[src/rtl/p_autoreset_stage.sv]
`default_nettype none
// ============================================================================
// p_autoreset_stage : DSP P-register with pattern-driven auto-reset, sticky
// overflow/underflow status and a saturating auto-reset event counter.
// Rev 1.0
// ============================================================================
module p_autoreset_stage #(
  parameter int    WIDTH            = 48,
  parameter string AUTORESET_PATDET = "NO_RESET",
  parameter int    CNT_WIDTH        = 16
) (
  input  logic                 clk,
  input  logic                 rst_n,
  input  logic                 cep,
  input  logic                 rstp,
  input  logic [WIDTH-1:0]     alu_out,
  input  logic                 pd,
  input  logic                 pbd,
  input  logic                 ov_f,
  input  logic                 un_f,
  input  logic                 clr_status,
  output logic [WIDTH-1:0]     p_out,
  output logic                 autoreset_evt,
  output logic                 ovf_sticky,
  output logic                 unf_sticky,
  output logic [CNT_WIDTH-1:0] evt_cnt
);

  localparam logic [1:0] c_MODE_NONE      = 2'd0;
  localparam logic [1:0] c_MODE_MATCH     = 2'd1;
  localparam logic [1:0] c_MODE_NOT_MATCH = 2'd2;

  // Unrecognised mode strings fall back to no auto-reset.
  localparam logic [1:0] c_MODE =
      (AUTORESET_PATDET == "RESET_MATCH")     ? c_MODE_MATCH     :
      (AUTORESET_PATDET == "RESET_NOT_MATCH") ? c_MODE_NOT_MATCH :
                                                c_MODE_NONE;

  localparam logic [CNT_WIDTH-1:0] c_CNT_MAX = '1;

  logic [WIDTH-1:0]     p_q,       p_d;
  logic                 pd_hist_q, pd_hist_d;
  logic                 evt_q,     evt_d;
  logic                 ovf_q,     ovf_d;
  logic                 unf_q,     unf_d;
  logic [CNT_WIDTH-1:0] cnt_q,     cnt_d;
  logic                 w_ar;
  logic                 w_fire;

  always_comb begin
    case (c_MODE)
      c_MODE_MATCH:     w_ar = pd;
      c_MODE_NOT_MATCH: w_ar = pd_hist_q & ~pd & ~pbd;
      default:          w_ar = 1'b0;
    endcase
  end

  // An auto-reset that coincides with rstp is swallowed: no pulse, no count.
  assign w_fire = w_ar & ~rstp;

  always_comb begin
    p_d = p_q;
    if (rstp || w_ar) begin
      p_d = '0;
    end else if (cep) begin
      p_d = alu_out;
    end

    pd_hist_d = rstp ? 1'b0 : pd;
    evt_d     = w_fire;
    ovf_d     = ov_f | (ovf_q & ~clr_status);
    unf_d     = un_f | (unf_q & ~clr_status);

    cnt_d = cnt_q;
    if (clr_status) begin
      cnt_d = CNT_WIDTH'(w_fire);
    end else if (w_fire && (cnt_q != c_CNT_MAX)) begin
      cnt_d = cnt_q + 1'b1;
    end
  end

  always_ff @(posedge clk or negedge rst_n) begin
    if (!rst_n) begin
      p_q       <= '0;
      pd_hist_q <= 1'b0;
      evt_q     <= 1'b0;
      ovf_q     <= 1'b0;
      unf_q     <= 1'b0;
      cnt_q     <= '0;
    end else begin
      p_q       <= p_d;
      pd_hist_q <= pd_hist_d;
      evt_q     <= evt_d;
      ovf_q     <= ovf_d;
      unf_q     <= unf_d;
      cnt_q     <= cnt_d;
    end
  end

  assign p_out         = p_q;
  assign autoreset_evt = evt_q;
  assign ovf_sticky    = ovf_q;
  assign unf_sticky    = unf_q;
  assign evt_cnt       = cnt_q;

endmodule
`default_nettype wire

[config.mk]
export PLATFORM = ihp-sg13g2
export DESIGN_NAME = p_autoreset_stage
export DESIGN_NICKNAME = d
export VERILOG_FILES = /design/src/rtl/p_autoreset_stage.sv
export SDC_FILE = /design/constraint.sdc
export NUM_CORES = 1
export LEC_CHECK = 0
export BUFFER_PORTS_ARGS = -buffer_cell sg13g2_buf_2
export CAP_MARGIN = 20
export CORE_UTILIZATION = 50
export CTS_BUF_LIST = sg13g2_buf_4 sg13g2_buf_8
export DETAILED_ROUTE_END_ITERATION = 10
export MAX_ROUTING_LAYER = Metal4
export PLACE_DENSITY = 0.84
export SYNTH_ARGS = -nofsm -noshare
export SYNTH_HDL_FRONTEND = slang
export SYNTH_SLANG_ARGS = --single-unit
[constraint.sdc]
create_clock -name clk -period 0.8 [get_ports clk]
set_input_delay 0.04 -clock clk [delete_from_list [all_inputs] [get_ports clk]]
set_output_delay 0.04 -clock clk [all_outputs]
set_load 0.01 [all_outputs]
==> results of run 1 <==
[routing by layer]
layer   vias to the layer above  routed length [um]  global-route usage
Metal1                     1117                   -                   -
Metal2                      997                6370               0.253
Metal3                       38                4350               0.118
Metal4                        0                 256                   0
Metal5                        -                   0                   -
[cells by family (layout without fill, tap and decap cells)]
family / after synthesis / in the layout / synth area share
and+or+nand+nor: 96 / 96 / 0.202
AOI/OAI and AO/OA: 50 / 50 / 0.148
buffers and inverters: 34 / 206 / 0.115
other: 1 / 17 / 0.00158
DFF: 50 / 50 / 0.533
[synthesized netlist by cell type (all sizes together)]
library cell and instances:
a21oi 48, dfrbpq 50, nand2 48, nand2b 48
inv 1, buf 33, tielo 1, a21o 2
[area by class of cell]
| type | instances | share of cell area |
|---|---|---|
| tie | 17 | 0.0189 |
| clock buffer | 9 | 0.0201 |
| clock inverter | 6 | 0.00501 |
| sequential | 50 | 0.376 |
| timing repair buffer | 190 | 0.332 |
| multi-input combinational | 146 | 0.247 |
| inverter | 1 | 0.000835 |
[per-stage QoR]
step           utilization  setup WS [ps]  hold slack (ps)
2_1_floorplan            -            333              137
3_3_place_gp         0.637            121              203
3_5_place_dp         0.637           84.3              207
4_1_cts              0.750           79.6            0.593
5_1_grt              0.752           41.7           0.0176
6_report             0.752           54.3             29.2
[power groups by stage]
stage	registers [mW]	logic (mW)	clock network (mW)
floorplan	3.62	0.327	0
global placement	3.59	0.578	0
detailed placement	3.60	0.596	0
CTS	3.55	0.747	1.03
global route	3.56	0.817	1.12
finish	3.55	0.761	0.998
[critical path: stages]
cell and delay [ps]:
dlygate4sd3_1 370, buf_2 120, buf_8 100, buf_2 150
a21oi_2 80
[state kept, by name, summed over array words and instances, names as in the netlist]
name        flops
ovf_sticky      1
p_out          48
unf_sticky      1
[worst paths after layout]
| path | slack, ps | startpoint | cells past startpoint | endpoint |
|---|---|---|---|---|
| min in group clk | 30 | clr_status | 3 | unf_sticky |
| min | 30 | rst_n | 1 | p_out[16] |
| max in group asynchronous | 500 | rst_n | 3 | p_out[37] |
| max reg2reg | 290 | p_out[7] | 2 | p_out[7] |
| min reg2reg | 310 | p_out[19] | 2 | p_out[19] |
| max | 50 | rstp | 5 | p_out[37] |
[what timing repair did]
item,4_1_cts,5_1_grt
resized for setup,0,0
endpoints found under the hold margin,49,1
setup buffers,0,0
hold buffers,50,1
==> out/results.tsv, run 1 <==
metric	value	unit
worst-setup-path-type	in2reg	
clk_pin_slew	50	ps
min_period_over_period	0.932	
drt_pre_antenna_iters	4	
first_global_vias	2268	
track_usage	0.123	
max_freq	1340	MHz
required	910	ps
drv_cap	0	
wl_per_cell	26.2	um
setup_viol	0	
synth_warnings	1	
yosys.area.top_type_share	0.533	
gp_congestion	0.719	
cts_tree	built	
switching_share	0.177	
period_minus_slack	746	ps
clk_latency	230	ps
drt_iter0_drc	146	
dpl.hpwl	7.79	mm
dieArea	17100	sq um
stdcell_area	6520	sq um
io_pins	124	
relSlewSlack	0.901	
syn_inst	231	
place_inst	353	
grt_pass1_wl	16.7	mm
layout_common_cells	113 x buf_2, 51 x dlygate4sd3_1, 50 x dfrbpq_1, 48 x nand2b_1	
post_dp_cell_area	5520	sq um
die_y	131	um
final_nets	472	
n_fill_cell	351	
status	completed	
slew_viol_final	0	
n_antenna_cell	0	
multiInputGateArea	1610	sq um
tap-cell-count	0	
routed_wirelength	11.0	mm
ys_seq_area_frac	0.533	
arrival	850	ps
skew	0	ps
row_count	24	
p_sw	0.940	mW
antenna_found_initial	0	
h-tree-depth	3	
drv_fanout	0	
p_total	5.31	mW
p_int	4.37	mW
root_buffer	buf_4	
startpoint_type	input port	
syn2layout_area_growth	41.8	%
layout-drive-gt1-share	0.504	
pwr_density_cell	816	nW/um^2
routed-via-count	2152	
hold_violations	0	
ys_ff_latch	50	
hold_class	in2async	
coreArea	8670	sq um
grt_start_max_net_pins	9	
syn_area_per_cell	19.9	sq um
clkPwrFrac	0.188	
mostFrequentLayoutCell	buf_2	
ir_worst_vdd	9.93	mV
port_buffers	104	
clock-sinks	50	
cp_max_fo	8	
start_util	0.530	
seqCellArea	2450	sq um
rsz0062_at_grt	no	
overflow	0	
viasPerCell	5.14	
p_seq_frac	0.669	
die_w	131	um
ys_types	14	
final_cells	419	
leakagePower	199	nW
yosys.area.top_type	dfrbpq_1	
cts_buffers	9	
synthesis.area	4590	sq um
drc	0	
fin_setup_tns	0	ps
tightestPinTransition	249	ps
pwr-share-comb	0.143	
critPathCaptureType	flop	
netlist_top_cells_area	dfrbpq_1 53%, a21oi_2 13%, nand2_2 9.5%, nand2b_1 9.5%, buf_16 5.9%	
clock_path_buffers	2	
ant_nets	0	
(Power assumes the default switching activity.)
==> run 2: changes to the inputs <==
==> constraint.sdc (replaced) <==
create_clock -name clk -period 0.8 [get_ports clk]
set_input_delay 0.12 -clock clk [delete_from_list [all_inputs] [get_ports clk]]
set_output_delay 0.12 -clock clk [all_outputs]
set_load 0.01 [all_outputs]
==> out/results.tsv, run 2 (synthesized netlist as in run 1, its figures left out) <==
metric	value	unit
clock_path_buffers	2	
drt_pre_antenna_iters	4	
wl_per_cell	24.1	um
ant_nets	0	
viasPerCell	4.94	
die_y	131	um
clk_latency	230	ps
cts_tree	built	
hold_class	in2reg	
layout-drive-gt1-share	0.573	
n_fill_cell	417	
final_nets	425	
drt_iter0_drc	93	
mostFrequentLayoutCell	buf_2	
leakagePower	223	nW
die_w	131	um
min-delay-start	ov_f	
p_seq_frac	0.692	
ctsResizeCount	0	
relSlewSlack	0.913	
routed-via-count	1839	
cp_max_fo	2	
post-cts-setup-buffers	0	
first_global_vias	2060	
slowest_stage	dfrbpq_1	
coreArea	8670	sq um
gp_congestion	0.722	
clkPwrFrac	0.189	
drc	0	
min_path_cells	2	
grt_pass1_wl	13.8	mm
row_count	24	
cts_buffers	9	
tightestPinTransition	218	ps
antenna_found_initial	0	
largest_register_ffs	48	
grt_start_max_net_pins	9	
port_buffers	104	
startpoint_type	flop	
pwr_density_cell	891	nW/um^2
skew	0	ps
critPathCaptureType	output pin	
layout_common_cells	113 x buf_2, 50 x dfrbpq_1, 48 x nand2b_1, 40 x nand2_2, 40 x a21oi_2	
min_to	ovf_sticky	
period_minus_slack	644	ps
required	680	ps
min_period_over_period	0.805	
cp_top_family	flip-flops	
final_cells	372	
ir_worst_vdd	8.38	mV
rsz0062_at_grt	no	
switching_share	0.171	
r2r_slack	320	ps
fin_setup_tns	0	ps
r2r-end	p_out[29]	
max_freq	1550	MHz
tap-cell-count	0	
crit_buf_inv	1	
place_inst	357	
hold_buffers	0	
drv_fanout	0	
hold_violations	0	
pwr-share-comb	0.119	
slew_viol_final	0	
clk_pin_slew	50	ps
overflow	0	
crit_path_cell_trace	buf_2	
dieArea	17100	sq um
drv_cap	0	
arrival	520	ps
status	completed	
dpl.hpwl	7.47	mm
max_stage_delay	200	ps
track_usage	0.102	
hold_ws	44.7	ps
r2r_cells	2	
clock-sinks	50	
h-tree-depth	3	
root_buffer	buf_4	
worst-setup-path-type	reg2out	
io_pins	124	
start_util	0.530	
setup_viol	0	
routed_wirelength	8.97	mm
p_sw	0.877	mW
regToRegStartpoint	p_out[29]	
syn2layout_area_growth	25.4	%
p_int	4.26	mW
n_antenna_cell	0	
run 2: cell count changes in the layout (fill, tap and decap cells not counted), sizes merged:
cell / before / now
dlygate4sd3: 51 / 0
buf: 148 / 152
run 2: how the worst max path moves through the flow:
stage,cells past startpoint,slack [ps],endpoint,startpoint
global route,1,110,unf_sticky,unf_sticky
CTS,1,140,unf_sticky,unf_sticky
detailed placement,5,20,p_out[31],cep
floorplan,5,250,p_out[10],cep
finish,1,160,p_out[29],p_out[29]
global placement,5,50,p_out[31],cep
run 2: final cells by class:
class	count	area, sq um	area share
flip-flops and latches	50	2450	0.425
multi-input cells	146	1610	0.279
repair buffers	143	1410	0.245
clock buffers	9	131	0.0227
tie cells	17	123	0.0214
clock inverters	6	32.7	0.00567
inverters	1	5.44	0.000945
run 2: stage by stage:
| stage | instance area [sq um] | total power [mW] | setup slack (ps) | util |
|---|---|---|---|---|
| global route | 5760 | 5.32 | 106 | 0.665 |
| detailed placement | 5600 | 4.21 | 24.3 | 0.646 |
| floorplan | 4710 | 3.94 | 253 | - |
| finish | 5760 | 5.13 | 156 | 0.665 |
| CTS | 5760 | 5.17 | 142 | 0.665 |
| global placement | 5600 | 4.19 | 47.2 | 0.646 |
run 2: power by group through the flow:
| stage | Combinational [mW] | Clock (mW) | Sequential, mW |
|---|---|---|---|
| 2_1_floorplan | 0.327 | 0 | 3.62 |
| 3_3_place_gp | 0.596 | 0 | 3.59 |
| 3_5_place_dp | 0.611 | 0 | 3.59 |
| 4_1_cts | 0.612 | 1.00 | 3.55 |
| 5_1_grt | 0.661 | 1.10 | 3.56 |
| 6_report | 0.610 | 0.972 | 3.55 |
run 2: routing by layer:
metal / routed length, um / track usage / vias up
Metal5: 0 / - / -
Metal4: 36 / 0 / 0
Metal2: 4940 / 0.189 / 806
Metal3: 3990 / 0.113 / 9
Metal1: - / - / 1024
